==> config.mk <==
export PLATFORM = asap7
export DESIGN_NAME = dmem_arbiter
export DESIGN_NICKNAME = d
export VERILOG_FILES = /design/src/rtl/dmem_arbiter_pkg.sv /design/src/rtl/dmem_arbiter_rr_pick2.sv /design/src/rtl/dmem_arbiter.sv
export SDC_FILE = /design/constraint.sdc
export NUM_CORES = 1
export LEC_CHECK = 0
export BUFFER_PORTS_ARGS = -buffer_cell BUFx2_ASAP7_75t_R
export CAP_MARGIN = 30
export CORE_UTILIZATION = 35
export CORNER = WC
export DETAILED_ROUTE_END_ITERATION = 16
export GPL_TIMING_DRIVEN = 0
export SLEW_MARGIN = 20
export SYNTH_ARGS = -nofsm -noshare
export SYNTH_HDL_FRONTEND = slang
export SYNTH_SLANG_ARGS = --single-unit
==> constraint.sdc <==
# times in ps, capacitances in fF
create_clock -name CLK -period 1020 [get_ports CLK]
set_input_delay 102 -clock CLK [delete_from_list [all_inputs] [get_ports CLK]]
set_output_delay 102 -clock CLK [all_outputs]
set_load 2 [all_outputs]
==> src/rtl/dmem_arbiter_pkg.sv <==
// Shared types and constants for the two-port data-memory arbiter.
// Holds FSM encodings, default address bound, port indices and the address check.
package dmem_arbiter_pkg;

    typedef enum logic {
        S_IDLE   = 1'b0,
        S_ACCESS = 1'b1
    } state_t;

    localparam int unsigned ADDR_LIMIT_DEFAULT = 1024;

    localparam logic PORT0 = 1'b0;
    localparam logic PORT1 = 1'b1;

    typedef struct packed {
        logic        rw;
        logic [31:0] addr;
        logic [31:0] wd;
    } mreq_t;

    // Word-aligned and strictly below the bound; compared unsigned so 32'hFFFF_FFFC fails.
    function automatic logic addr_ok(input logic [31:0] addr, input logic [31:0] limit);
        return (addr < limit) && (addr[1:0] == 2'b00);
    endfunction

endpackage

==> src/rtl/dmem_arbiter_rr_pick2.sv <==
// Combinational 2-way round-robin picker: a lone eligible port wins,
// on a tie the port that was not served last wins.
module dmem_arbiter_rr_pick2
    import dmem_arbiter_pkg::*;
(
    input  logic [1:0] eligible,
    input  logic       last,
    output logic       gnt_vld,
    output logic       winner
);

    always_comb begin
        gnt_vld = |eligible;
        winner  = PORT0;
        case (eligible)
            2'b01:   winner = PORT0;
            2'b10:   winner = PORT1;
            2'b11:   winner = ~last;
            default: winner = PORT0;
        endcase
    end

endmodule

==> src/rtl/dmem_arbiter.sv <==
// Two-port req/ack arbiter in front of a single-port data memory; one access per grant,
// ACK two cycles after a valid grant, one cycle after a rejected address.
module dmem_arbiter
    import dmem_arbiter_pkg::*;
#(
    parameter int unsigned ADDR_LIMIT = ADDR_LIMIT_DEFAULT
) (
    input  logic        CLK,
    input  logic        RST,
    input  logic        P0_REQ,
    input  logic        P0_RW,
    input  logic [31:0] P0_ADDR,
    input  logic [31:0] P0_WD,
    input  logic        P1_REQ,
    input  logic        P1_RW,
    input  logic [31:0] P1_ADDR,
    input  logic [31:0] P1_WD,
    output logic        P0_ACK,
    output logic        P0_ERR,
    output logic [31:0] P0_RD,
    output logic        P1_ACK,
    output logic        P1_ERR,
    output logic [31:0] P1_RD,
    output logic [31:0] M_ADDR,
    output logic        M_RW,
    output logic [31:0] M_WD,
    input  logic [31:0] M_RD,
    output logic        BUSY
);

    localparam logic [31:0] LIMIT = 32'(ADDR_LIMIT);

    state_t            state_q, state_d;
    logic              last_q, last_d;
    logic              win_q, win_d;
    mreq_t             m_q, m_d;
    logic [1:0]        ack_q, ack_d;
    logic [1:0]        err_q, err_d;
    logic [1:0][31:0]  rd_q, rd_d;

    logic [1:0] eligible;
    logic       gnt_vld;
    logic       winner;
    mreq_t      win_req;

    // A port whose ACK is high this cycle is still holding its finished request.
    assign eligible = {P1_REQ & ~ack_q[1], P0_REQ & ~ack_q[0]};

    dmem_arbiter_rr_pick2 u_pick (
        .eligible (eligible),
        .last     (last_q),
        .gnt_vld  (gnt_vld),
        .winner   (winner)
    );

    assign win_req = (winner == PORT1) ? mreq_t'{rw: P1_RW, addr: P1_ADDR, wd: P1_WD}
                                       : mreq_t'{rw: P0_RW, addr: P0_ADDR, wd: P0_WD};

    always_comb begin
        state_d = state_q;
        last_d  = last_q;
        win_d   = win_q;
        m_d     = m_q;
        ack_d   = '0;
        err_d   = '0;
        rd_d    = rd_q;
        case (state_q)
            S_IDLE: begin
                if (gnt_vld) begin
                    if (addr_ok(win_req.addr, LIMIT)) begin
                        m_d     = win_req;
                        win_d   = winner;
                        state_d = S_ACCESS;
                    end else begin
                        ack_d[winner] = 1'b1;
                        err_d[winner] = 1'b1;
                        last_d        = winner;
                    end
                end
            end
            S_ACCESS: begin
                ack_d[win_q] = 1'b1;
                if (!m_q.rw) begin
                    rd_d[win_q] = M_RD;
                end
                last_d  = win_q;
                m_d     = '0;
                state_d = S_IDLE;
            end
        endcase
    end

    always_ff @(posedge CLK) begin
        if (RST) begin
            state_q <= S_IDLE;
            last_q  <= PORT1;
            win_q   <= PORT0;
            m_q     <= '0;
            ack_q   <= '0;
            err_q   <= '0;
            rd_q    <= '0;
        end else begin
            state_q <= state_d;
            last_q  <= last_d;
            win_q   <= win_d;
            m_q     <= m_d;
            ack_q   <= ack_d;
            err_q   <= err_d;
            rd_q    <= rd_d;
        end
    end

    assign P0_ACK = ack_q[0];
    assign P1_ACK = ack_q[1];
    assign P0_ERR = err_q[0];
    assign P1_ERR = err_q[1];
    assign P0_RD  = rd_q[0];
    assign P1_RD  = rd_q[1];
    assign M_ADDR = m_q.addr;
    assign M_RW   = m_q.rw;
    assign M_WD   = m_q.wd;
    assign BUSY   = (state_q == S_ACCESS);

endmodule

-- Word-level counts from Yosys, hierarchy flattened
Index checks and enable logic that the tools add are counted.
- magnitude comparators: 5
- eq/ne operators: 5
- reduce and logical (&&, ||, !) cells: 10
- muxes and demuxes: 21
- bitwise logic cells: 7
- operators by type and width (kind ; number):
    $mux W65 ; 3
    $pmux W65 S2 ; 1
    $bwmux W64 ; 1
    $demux W32 S1 ; 1
    $lt A32 B11 Y1 const B ; 1
    $mux W32 ; 1
    $mux W1 ; 6
    $ne A2 B2 Y1 const B ; 3
    $pmux W1 S2 ; 3
    $reduce_and A2 Y1 ; 3
    $not A1 Y1 ; 5
    $eq A2 B2 Y1 const B ; 2
    $lt A1 B2 Y1 const B ; 2
    $mux W2 ; 2
    $pmux W2 S2 ; 1
    $reduce_or A2 Y1 ; 2
    $logic_and A1 B1 Y1 ; 3
    $reduce_and A3 Y1 ; 1
    $and A1 B1 Y1 ; 2
    $demux W1 S1 ; 2
    $ge A1 B1 Y1 const B ; 2
    $logic_not A2 Y1 ; 1
- register bits: 136
- word-level logic and storage cells: 58
- input bits: 166
- output and inout port bits: 134

-- Depth between registers and ports, before layout
Gate-level depths: netlist of the first run.
- depth after elaboration: 11
- gate-level depth with buffers: 8
- mapped depth without buffers: 6

-- Cells and area by module
A second synthesis of the first run with hierarchy kept.
- cell total of the unflattened synthesis: 806
- area, all modules: 94.697 µm²
- modules (own cells, without submodules) (module ; area an instance (µm²) ; times used ; sequential area each (µm²) ; cells an instance):
    dmem_arbiter ; 94.435 ; 1 ; 39.658 ; 803
    dmem_arbiter_rr_pick2 ; 0.262 ; 1 ; 0.000 ; 3

-- Worst setup path after synthesis of the first run
Ideal clock, no wire load.
- path kind: in2reg
- start point: in P1_ADDR[20]
- end point: reg m_q (netlist bit M_RW)
- library setup time: 9.3 ps
- buffers on the path: 2
- required time: 1010.7 ps
- cell stages on the path: 8
- slack: 522.2 ps
- data arrival time: 488.6 ps
- path through: OR4x1 -> OR5x1 -> OR4x1 -> AO221x1 -> BUFx6f -> BUFx6f -> AND3x1 -> AO21x1
- cells in the longest elaborated chain, start to end: 5
- RTL lines (element ; RTL line ; source):
    start: declaration ; dmem_arbiter.sv:16 ; input logic [31:0] P1_ADDR,
    $mux W65 ; dmem_arbiter.sv:56 ; assign win_req = (winner == PORT1) ? mreq_t'{rw: P1_RW, addr: P1_ADDR, wd: P1_WD}
    $lt A32 B11 Y1 ; dmem_arbiter_pkg.sv:23 ; return (addr < limit) && (addr[1:0] == 2'b00);
    $logic_and A1 B1 Y1 ; dmem_arbiter_pkg.sv:23 ;
    $ne A2 B2 Y1 (no source line) ; - ;
    $reduce_and A2 Y1 (no source line) ; - ;
    end signal: assignment ; dmem_arbiter.sv:106 ; m_q <= m_d;
    end: declaration ; dmem_arbiter.sv:36 ; mreq_t m_q, m_d;
No other way between the ends.
A chain may end at the register's enable or synchronous reset.

-- Worst setup path after layout of the first run
- start point: reg ack_q[0]
- end point: reg m_q (netlist bit M_ADDR[7])
- cells in the longest elaborated chain, start to end: 9
- elaborated cells between the ends (all ways): 16
- those cells by class: order compare: 1; eq/ne: 4; mux: 5; bitwise: 2; reduce/logical: 4
- RTL lines (element ; RTL line ; source):
    start: declaration ; dmem_arbiter.sv:37 ; logic [1:0] ack_q, ack_d;
    start signal: assignment ; dmem_arbiter.sv:107 ; ack_q <= ack_d;
    $not A1 Y1 * ; dmem_arbiter.sv:47 ; assign eligible = {P1_REQ & ~ack_q[1], P0_REQ & ~ack_q[0]};
    $and A1 B1 Y1 * ; dmem_arbiter.sv:47 ;
    $eq A2 B2 Y1 ; dmem_arbiter_rr_pick2.sv:15 ; case (eligible)
    $pmux W1 S2 ; dmem_arbiter_rr_pick2.sv:15 ;
    $mux W65 ; dmem_arbiter.sv:56 ;
    $lt A32 B11 Y1 / $logic_not A2 Y1 (equally long branches) ; dmem_arbiter_pkg.sv:23 ;
    $logic_and A1 B1 Y1 ; dmem_arbiter_pkg.sv:23 ;
    $ne A2 B2 Y1 (no source line) ; - ;
    $reduce_and A2 Y1 (no source line) ; - ;
Every way passes the cells marked *; elsewhere a longest branch is shown, timed or not. The select of a mux whose other input is x is not followed.

==> impl_metrics.yaml, run 1 <==
status:
  status: "completed"
routing:
  viasPerCell: 6.22
  drc: 0
  dr.pass1.iters: 4
  wl_um: 2490
  wl_per_cell_um: 1.99
  vias: 7793
  drtIter0Drc: 168
  antenna_left: 0
setup_path:
  cp_num_cells: 7
  cp_top_family: "simple AND/OR/NAND/NOR gates"
  worst-r2r-setup-slack_ps: 525
  crit_path_start_kind: "flop"
  cpMaxStageDelayCell: "DFFHQNx1"
  worstRegToRegCells: 7
  r2r_start: "ack_q[0]"
  cp_max_fo: 10
  cp-end-kind: "flop"
  path_buf_inv: 1
  crit_path_max_incr_delay_ps: 103
  path_cells: "NAND2x1 > OAI21x1 > OR4x1 > AOI22x1 > AND2x2 > BUFx2 > AO21x1"
  cp.required_ps: 1121
  crit_arrival_ps: 596
  crit_path_start: "ack_q[0]"
  crit_path_end: "M_ADDR[7]"
  r2r-end: "M_ADDR[7]"
  crit_type: "reg -> reg"
pwr:
  p_per_area_mw_per_mm2: 2310
  p_total_w: 0.000290
  ir_drop_v: 0.00131
  p_leak_nw: 1900
timing:
  tns_ps: 0
  min_period_ps: 495
  final_max_slew_viol_count: 0
  hold_viol_final: 0
  whs_ps: 23.4
  fmax_ghz: 2.02
  worstMarginPinSlew_ps: 99.1
  rsz0062_at_grt: "no"
  fin_skew_ps: 8.98
  relSlewSlack: 0.690
  setup_viol: 0
  min_period_over_period: 0.486
grt:
  grt_pass1_wl_um: 3770
  grt_max_degree: 17
  overflow: 0
  grt.total_usage: 0.0883
  first_global_vias: 7334
floorplanning:
  num_rows: 60
  die_h_um: 18.3
  ios: 300
  start_util: 0.353
  core_area_um2: 263
  die_x_um: 18.3
  dieArea_um2: 334
clock_tree:
  clockRootBuffer: "BUFx4"
  htree_levels: 4
  cts_max_path_buffers: 2
  cts_buffers: 17
  cts.repair.resized: 0
  cts_sinks: 136
  clkLatencyLatePin_ps: 124
  cts_tree: "built"
  path_clk_slew_ps: 24
synthesis:
  synth_warnings: 1
  synthTopCellsByArea: "DFFHQNx1 43%, AO21x1 11%, BUFx2 9.3%, OA211x2 8.0%, AND2x2 8.0%"
  ys_seq_elements: 136
  synth_seq_area_share: 0.427
  synthesis.area_um2: 92.8
  synth_nets: 966
  netlist-cell-type-count: 22
  synth_top_cell_area_share: 0.427
  synth_area_leader_cell: "DFFHQNx1"
  avgSynthCellArea_um2: 0.116
  synth_cells: 800
cells_and_area:
  area_growth_pct: 35.0
  layout_commonest_cell: "BUFx2"
  antennaDiodeCount: 0
  finalNetCount: 1285
  drive_above_1_share: 0.534
  mostFrequentLayoutCells: "418 x BUFx2, 137 x INVx1, 136 x DFFHQNx1"
placed_design:
  dp_hpwl_um: 1980
  port_buffers: 299
  globalplace.congestion: 0.622
hold_path:
  hp-class: "in -> reg"
job:
  cap_violations: 0
[Yosys cell counts]
| master | number |
|---|---|
| AND2x2 | 85 |
| OA211x2 | 64 |
| AOI22x1 | 1 |
| NOR2x1 | 2 |
| AO21x1 | 115 |
| AOI211x1 | 1 |
| AO32x1 | 2 |
| OAI21x1 | 1 |
| BUFx6f | 4 |
| AOI21x1 | 1 |
| AND4x1 | 4 |
| OR5x1 | 3 |
| OR3x1 | 4 |
| INVx1 | 137 |
| DFFHQNx1 | 136 |
| OR4x1 | 12 |
| AND3x1 | 68 |
| AO221x1 | 2 |
| OA21x2 | 1 |
| OR2x2 | 1 |
| NAND2x1 | 38 |
| BUFx2 | 118 |
[per-layer routing]
layer  wire [µm]  global-route usage
M2           996               0.194
M3          1070               0.160
M4           311              0.0512
M5           112              0.0314
M6             0                   0
M7             0                   0
[sequential cells by signal (all words and copies together) (netlist names)]
register  count
M_ADDR       32
err_q         2
win_q         1
ack_q         2
M_RW          1
M_WD         32
P1_RD        32
last_q        1
P0_RD        32
BUSY          1
[worst register-to-register path: stages (launching register included)]
cell and delay (ps):
DFFHQNx1 103, NAND2x1 42, OAI21x1 44, OR4x1 92, AOI22x1 48, AND2x2 52, BUFx2 55, AO21x1 38
[through the flow]
stage / util / cells / worst slack, ps / cell area, µm²
3_3_place_gp: 0.449 / 1219 / 457 / 118
4_1_cts: 0.476 / 1252 / 526 / 125
2_1_floorplan: - / 800 / 522 / 92.8
6_report: 0.476 / 1252 / 525 / 125
5_1_grt: 0.476 / 1252 / 503 / 125
3_5_place_dp: 0.449 / 1219 / 456 / 118
[cell type report]
| cell class | count | area [µm²] |
|---|---|---|
| Clock inverter | 14 | 3.30 |
| Multi-Input combinational cell | 405 | 38.0 |
| Timing Repair Buffer | 300 | 21.9 |
| Fill cell | 1441 | 138 |
| Inverter | 137 | 5.99 |
| Tap cell | 120 | 3.50 |
| Clock buffer | 18 | 3.81 |
| Sequential cell | 136 | 39.7 |
| Buffer | 122 | 9.19 |
[where the power goes]
group / total, W / switching [W] / internal [W] / leakage [nW]
clock: 0.000134 / 0.0000631 / 0.0000711 / 112
combinational: 0.0000298 / 0.0000117 / 0.0000167 / 1450
sequential: 0.000125 / 0.000000308 / 0.000125 / 342
total: 0.000290 / 0.0000751 / 0.000212 / 1900
[worst min path at each step]
stage / start / to / slack [ps] / depth (start not counted)
3_5_place_dp: M_ADDR[15] / M_ADDR[15] / 87 / 2
3_3_place_gp: M_ADDR[10] / M_ADDR[10] / 87 / 2
4_1_cts: RST / ack_q[0] / 21 / 3
2_1_floorplan: RST / ack_q[0] / 95 / 1
6_report: RST / ack_q[0] / 23 / 3
5_1_grt: RST / ack_q[0] / 18 / 3
[cells by family (layout without fill, tap and decap cells)]
kind of cell / Yosys count / count (layout) / share of synthesized area
flip-flops: 136 / 136 / 0.427
buffers and inverters: 259 / 591 / 0.163
AND/OR/NAND/NOR: 217 / 217 / 0.208
AO/OA/AOI/OAI: 188 / 188 / 0.201
[what timing repair did]
| action | in CTS | in global routing |
|---|---|---|
| hold buffers | 1 | 0 |
| endpoints found under the hold margin | 1 | 0 |
| setup buffers | 0 | 0 |
No activity file was read; power rests on OpenSTA's default activity.
==> run 2, diff against run 1 <==
==> constraint.sdc (replaced) <==
# times in ps, capacitances in fF
create_clock -name CLK -period 480 [get_ports CLK]
set_input_delay 48 -clock CLK [delete_from_list [all_inputs] [get_ports CLK]]
set_output_delay 48 -clock CLK [all_outputs]
set_load 2 [all_outputs]
==> impl_metrics.yaml, run 2 (same netlist as run 1, synthesis figures left out) <==
status:
  status: "completed"
setup_path:
  path_buf_inv: 1
  crit_arrival_ps: 562
  crit_path_start: "ack_q[1]"
  crit_path_start_kind: "flop"
  r2r_start: "ack_q[1]"
  r2r-end: "M_WD[14]"
  cpMaxStageDelayCell: "OR4x1"
  cp_top_family: "simple AND/OR/NAND/NOR gates"
  cp_max_fo: 10
  worst-r2r-setup-slack_ps: 19
  worstRegToRegCells: 7
  path_common_cell: "AND2x2"
  cp.required_ps: 581
  crit_type: "reg -> reg"
  cp-end-kind: "flop"
  crit_path_end: "M_WD[14]"
  crit_path_max_incr_delay_ps: 84
  path_cells: "AND2x2 > OAI21x1 > OR4x1 > AOI22x1 > AND2x2 > BUFx2 > AO21x1"
  cp_num_cells: 7
pwr:
  p_clk_frac: 0.462
  p_int_w: 0.000455
  power_frac_comb: 0.108
  ir_drop_v: 0.00278
  power_frac_seq: 0.430
  p_per_area_mw_per_mm2: 4810
  p_total_w: 0.000618
  p_leak_nw: 1950
  swShare: 0.261
  p_sw_w: 0.000161
timing:
  relSlewSlack: 0.701
  min_period_over_period: 0.961
  min_period_ps: 461
  setup_viol: 0
  worstMarginPinSlew_ps: 95.7
  fin_skew_ps: 9.10
  tns_ps: 0
  final_max_slew_viol_count: 0
  fmax_ghz: 2.17
  hold_viol_final: 0
  rsz0062_at_grt: "no"
placed_design:
  dp_hpwl_um: 1980
  port_buffers: 299
  globalplace.congestion: 0.622
  dp.cells: 1219
clock_tree:
  clockRootBuffer: "BUFx4"
  cts_sinks: 136
  path_clk_slew_ps: 27
  htree_levels: 4
  cts_max_path_buffers: 2
  cts_buffers: 17
  cts_tree: "built"
  clkLatencyLatePin_ps: 124
routing:
  wl_um: 2520
  drtIter0Drc: 153
  dr.pass1.iters: 3
  antenna_left: 0
  wl_per_cell_um: 1.95
  drc: 0
  vias: 7954
  viasPerCell: 6.15
grt:
  grt.total_usage: 0.0894
  grt_pass1_wl_um: 3840
  grt_max_degree: 17
  first_global_vias: 7551
  overflow: 0
hold_path:
  hp-class: "in -> reg"
  worstHoldPathCells: 4
cells_and_area:
  drive_above_1_share: 0.551
  mostFrequentLayoutCells: "458 x BUFx2, 137 x INVx1, 136 x DFFHQNx1"
  antennaDiodeCount: 0
  finalNetCount: 1327
  layout_commonest_cell: "BUFx2"
  stdcell_count: 1294
  area_growth_pct: 38.3
  utilization: 0.488
floorplanning:
  core_area_um2: 263
  die_x_um: 18.3
  start_util: 0.353
  ios: 300
  num_rows: 60
  die_h_um: 18.3
  dieArea_um2: 334
job:
  cap_violations: 0
## run 2: layer usage
layer / wire length, µm / global-route usage / up-vias
M5: 107 / 0.0307 / 0
M1: - / - / 3249
M6: 0 / 0 / 0
M7: 0 / 0 / -
M4: 306 / 0.0520 / 141
M2: 1000 / 0.195 / 4060
M3: 1100 / 0.164 / 504
## run 2: cell type report
| class | instances | area, µm² |
|---|---|---|
| Tap cell | 120 | 3.50 |
| Timing Repair Buffer | 342 | 24.9 |
| Inverter | 137 | 5.99 |
| Fill cell | 1444 | 135 |
| Buffer | 122 | 9.21 |
| Sequential cell | 136 | 39.7 |
| Clock inverter | 14 | 3.30 |
| Multi-Input combinational cell | 405 | 38.0 |
| Clock buffer | 18 | 3.81 |
## run 2: worst min path at each step
| stage | from | to | slack (ps) |
|---|---|---|---|
| floorplan | RST | ack_q[0] | 41 |
| global placement | RST | ack_q[0] | 76 |
| finish | P0_WD[19] | M_WD[19] | 9 |
| CTS | M_RD[5] | P1_RD[5] | 0.4 |
| detailed placement | RST | ack_q[0] | 76 |
| global route | P0_WD[19] | M_WD[19] | 0.2 |
## run 2: worst register-to-register path, stage delays in order, from the launching register on
cell and delay (ps):
DFFHQNx1 82, AND2x2 44, OAI21x1 39, OR4x1 85, AOI22x1 45, AND2x2 52
BUFx2 55, AO21x1 36
## run 2: stage by stage
step           setup WS, ps  instance area, µm²  hold slack, ps
2_1_floorplan          36.2                92.8            41.0
3_3_place_gp          -28.9                 118            76.2
3_5_place_dp          -30.5                 118            76.5
4_1_cts                5.80                 128           0.405
5_1_grt               0.540                 128           0.165
6_report               18.7                 128            8.72
## run 2: repair_timing
item | in CTS | in global routing
gates cloned | 0 | 0
gates resized for setup | 0 | 2
hold buffers | 31 | 7
endpoints found under the hold margin | 55 | 11
setup buffers | 2 | 3
pin swaps | 1 | 1
setup endpoints to repair | 60 | 40
## run 2: power by group through the flow
| stage | registers, W | clock network (W) | logic (W) |
|---|---|---|---|
| 4_1_cts | 0.000266 | 0.000289 | 0.0000658 |
| 2_1_floorplan | 0.000275 | 0 | 0.0000363 |
| 6_report | 0.000266 | 0.000285 | 0.0000667 |
| 3_3_place_gp | 0.000276 | 0 | 0.0000618 |
| 5_1_grt | 0.000266 | 0.000299 | 0.0000701 |
| 3_5_place_dp | 0.000276 | 0 | 0.0000620 |
==> run 3, diff against run 2 <==
==> constraint.sdc (replaced) <==
# times in ps, capacitances in fF
create_clock -name CLK -period 480 [get_ports CLK]
set_input_delay 96 -clock CLK [delete_from_list [all_inputs] [get_ports CLK]]
set_output_delay 96 -clock CLK [all_outputs]
set_load 2 [all_outputs]
==> impl_metrics.yaml, run 3 (same netlist as run 1, synthesis figures left out) <==
hold_path:
  min_from: "RST"
  hp-class: "in -> reg"
  worstHoldPathCells: 3
floorplanning:
  num_rows: 60
  die_x_um: 18.3
  die_h_um: 18.3
  dieArea_um2: 334
  ios: 300
  core_area_um2: 263
  start_util: 0.353
cells_and_area:
  multiInputGateArea_um2: 38.0
  seq_area_um2: 39.7
  area_growth_pct: 35.4
  fillers: 1516
  antennaDiodeCount: 0
  drive_above_1_share: 0.536
  layout_commonest_cell: "BUFx2"
  finalNetCount: 1290
  utilization: 0.477
  mostFrequentLayoutCells: "423 x BUFx2, 137 x INVx1, 136 x DFFHQNx1"
grt:
  grt_pass1_wl_um: 3780
  first_global_vias: 7312
  grt.total_usage: 0.0882
  overflow: 0
  grt_max_degree: 17
setup_path:
  path_cells: "NAND2x1 > OAI21x1 > OR4x1 > AOI22x1 > AND2x2 > BUFx2 > AO21x1"
  r2r_start: "ack_q[0]"
  crit_type: "reg -> reg"
  cp_max_fo: 10
  cp-end-kind: "flop"
  cpMaxStageDelayCell: "DFFHQNx1"
  cp_top_family: "simple AND/OR/NAND/NOR gates"
  crit_path_start_kind: "flop"
  crit_arrival_ps: 562
  crit_path_start: "ack_q[0]"
  worstRegToRegCells: 7
  cp.required_ps: 581
  crit_path_max_incr_delay_ps: 92
  path_buf_inv: 1
  cp_num_cells: 7
timing:
  setup_ws_ps: 18.8
  fmax_ghz: 2.17
  setup_viol: 0
  relSlewSlack: 0.706
  whs_ps: 17.4
  hold_viol_final: 0
  rsz0062_at_grt: "yes"
  final_max_slew_viol_count: 0
  tns_ps: 0
  min_period_over_period: 0.961
  min_period_ps: 461
  fin_skew_ps: 8.42
  worstMarginPinSlew_ps: 94.1
pwr:
  p_per_area_mw_per_mm2: 4710
  p_leak_nw: 1910
  ir_drop_v: 0.00204
routing:
  drtIter0Drc: 158
  vias: 7797
  wl_um: 2490
  antenna_left: 0
  drc: 0
  dr.pass1.iters: 4
  viasPerCell: 6.20
  wl_per_cell_um: 1.98
job:
  cap_violations: 0
placed_design:
  place_ws_ps: -64.6
  globalplace.congestion: 0.599
  dp_hpwl_um: 1970
  port_buffers: 299
clock_tree:
  clkLatencyLatePin_ps: 124
  cts_buffers: 17
  cts_sinks: 136
  cts_tree: "built"
  clockRootBuffer: "BUFx4"
  cts.repair.resized: 0
  htree_levels: 4
  cts_max_path_buffers: 2
  path_clk_slew_ps: 24
status:
  status: "completed"
## run 3: changes by cell type in the layout (fill, tap and decap cells not counted), moves of 2 or more
cell	change
BUFx6f	-3
CKINVDCx6p67	+4
BUFx2	-35
BUFx12f	+3
BUFx3	-2
INVx5	+2
INVx6	-3
CKINVDCx8	-4
## run 3: where the power goes
group / switching (W) / internal (W) / leakage [nW]
Clock: 0.000128 / 0.000135 / 98.7
Combinational: 0.0000248 / 0.0000360 / 1470
Sequential: 0.000000572 / 0.000265 / 342
Total: 0.000153 / 0.000437 / 1910
## run 3: repair_timing
item / CTS / global route
pin swaps: 1 / 1
setup buffers: 2 / 3
hold endpoints to repair: 1 / 0
endpoints found under the setup margin: 60 / 40
hold buffers: 1 / 0
## run 3: layout make-up
| class | instances | share of cell area |
|---|---|---|
| Tap cell | 120 | 0.0278 |
| Clock buffer | 18 | 0.0277 |
| Clock inverter | 14 | 0.0263 |
| Sequential cell | 136 | 0.315 |
| Multi-Input combinational cell | 405 | 0.302 |
| Timing Repair Buffer | 305 | 0.177 |
| Inverter | 137 | 0.0477 |
| Buffer | 122 | 0.0758 |
## run 3: routing by layer
metal  global-route usage  wire length (µm)
M7                      0                 0
M6                      0                 0
M5                 0.0275               103
M4                 0.0534               304
M3                  0.163              1090
M2                  0.192               986
## run 3: tightest hold or removal path, stage by stage
cell and delay (ps):
BUFx2 20, BUFx2 30, AOI211x1 15
## run 3: path summary, 6_finish.rpt
path / end / slack, ps
worst max-delay path: M_ADDR[8] / 19
worst min-delay path: ack_q[0] / 17
worst max register to register: M_ADDR[8] / 19
worst min register to register: M_ADDR[0] / 88
## run 3: per-stage QoR
step | cells | cell area [µm²] | power, W
2_1_floorplan | 800 | 93.2 | 0.000312
3_3_place_gp | 1219 | 118 | 0.000337
3_5_place_dp | 1219 | 118 | 0.000337
4_1_cts | 1254 | 126 | 0.000596
5_1_grt | 1257 | 126 | 0.000609
6_report | 1257 | 126 | 0.000592
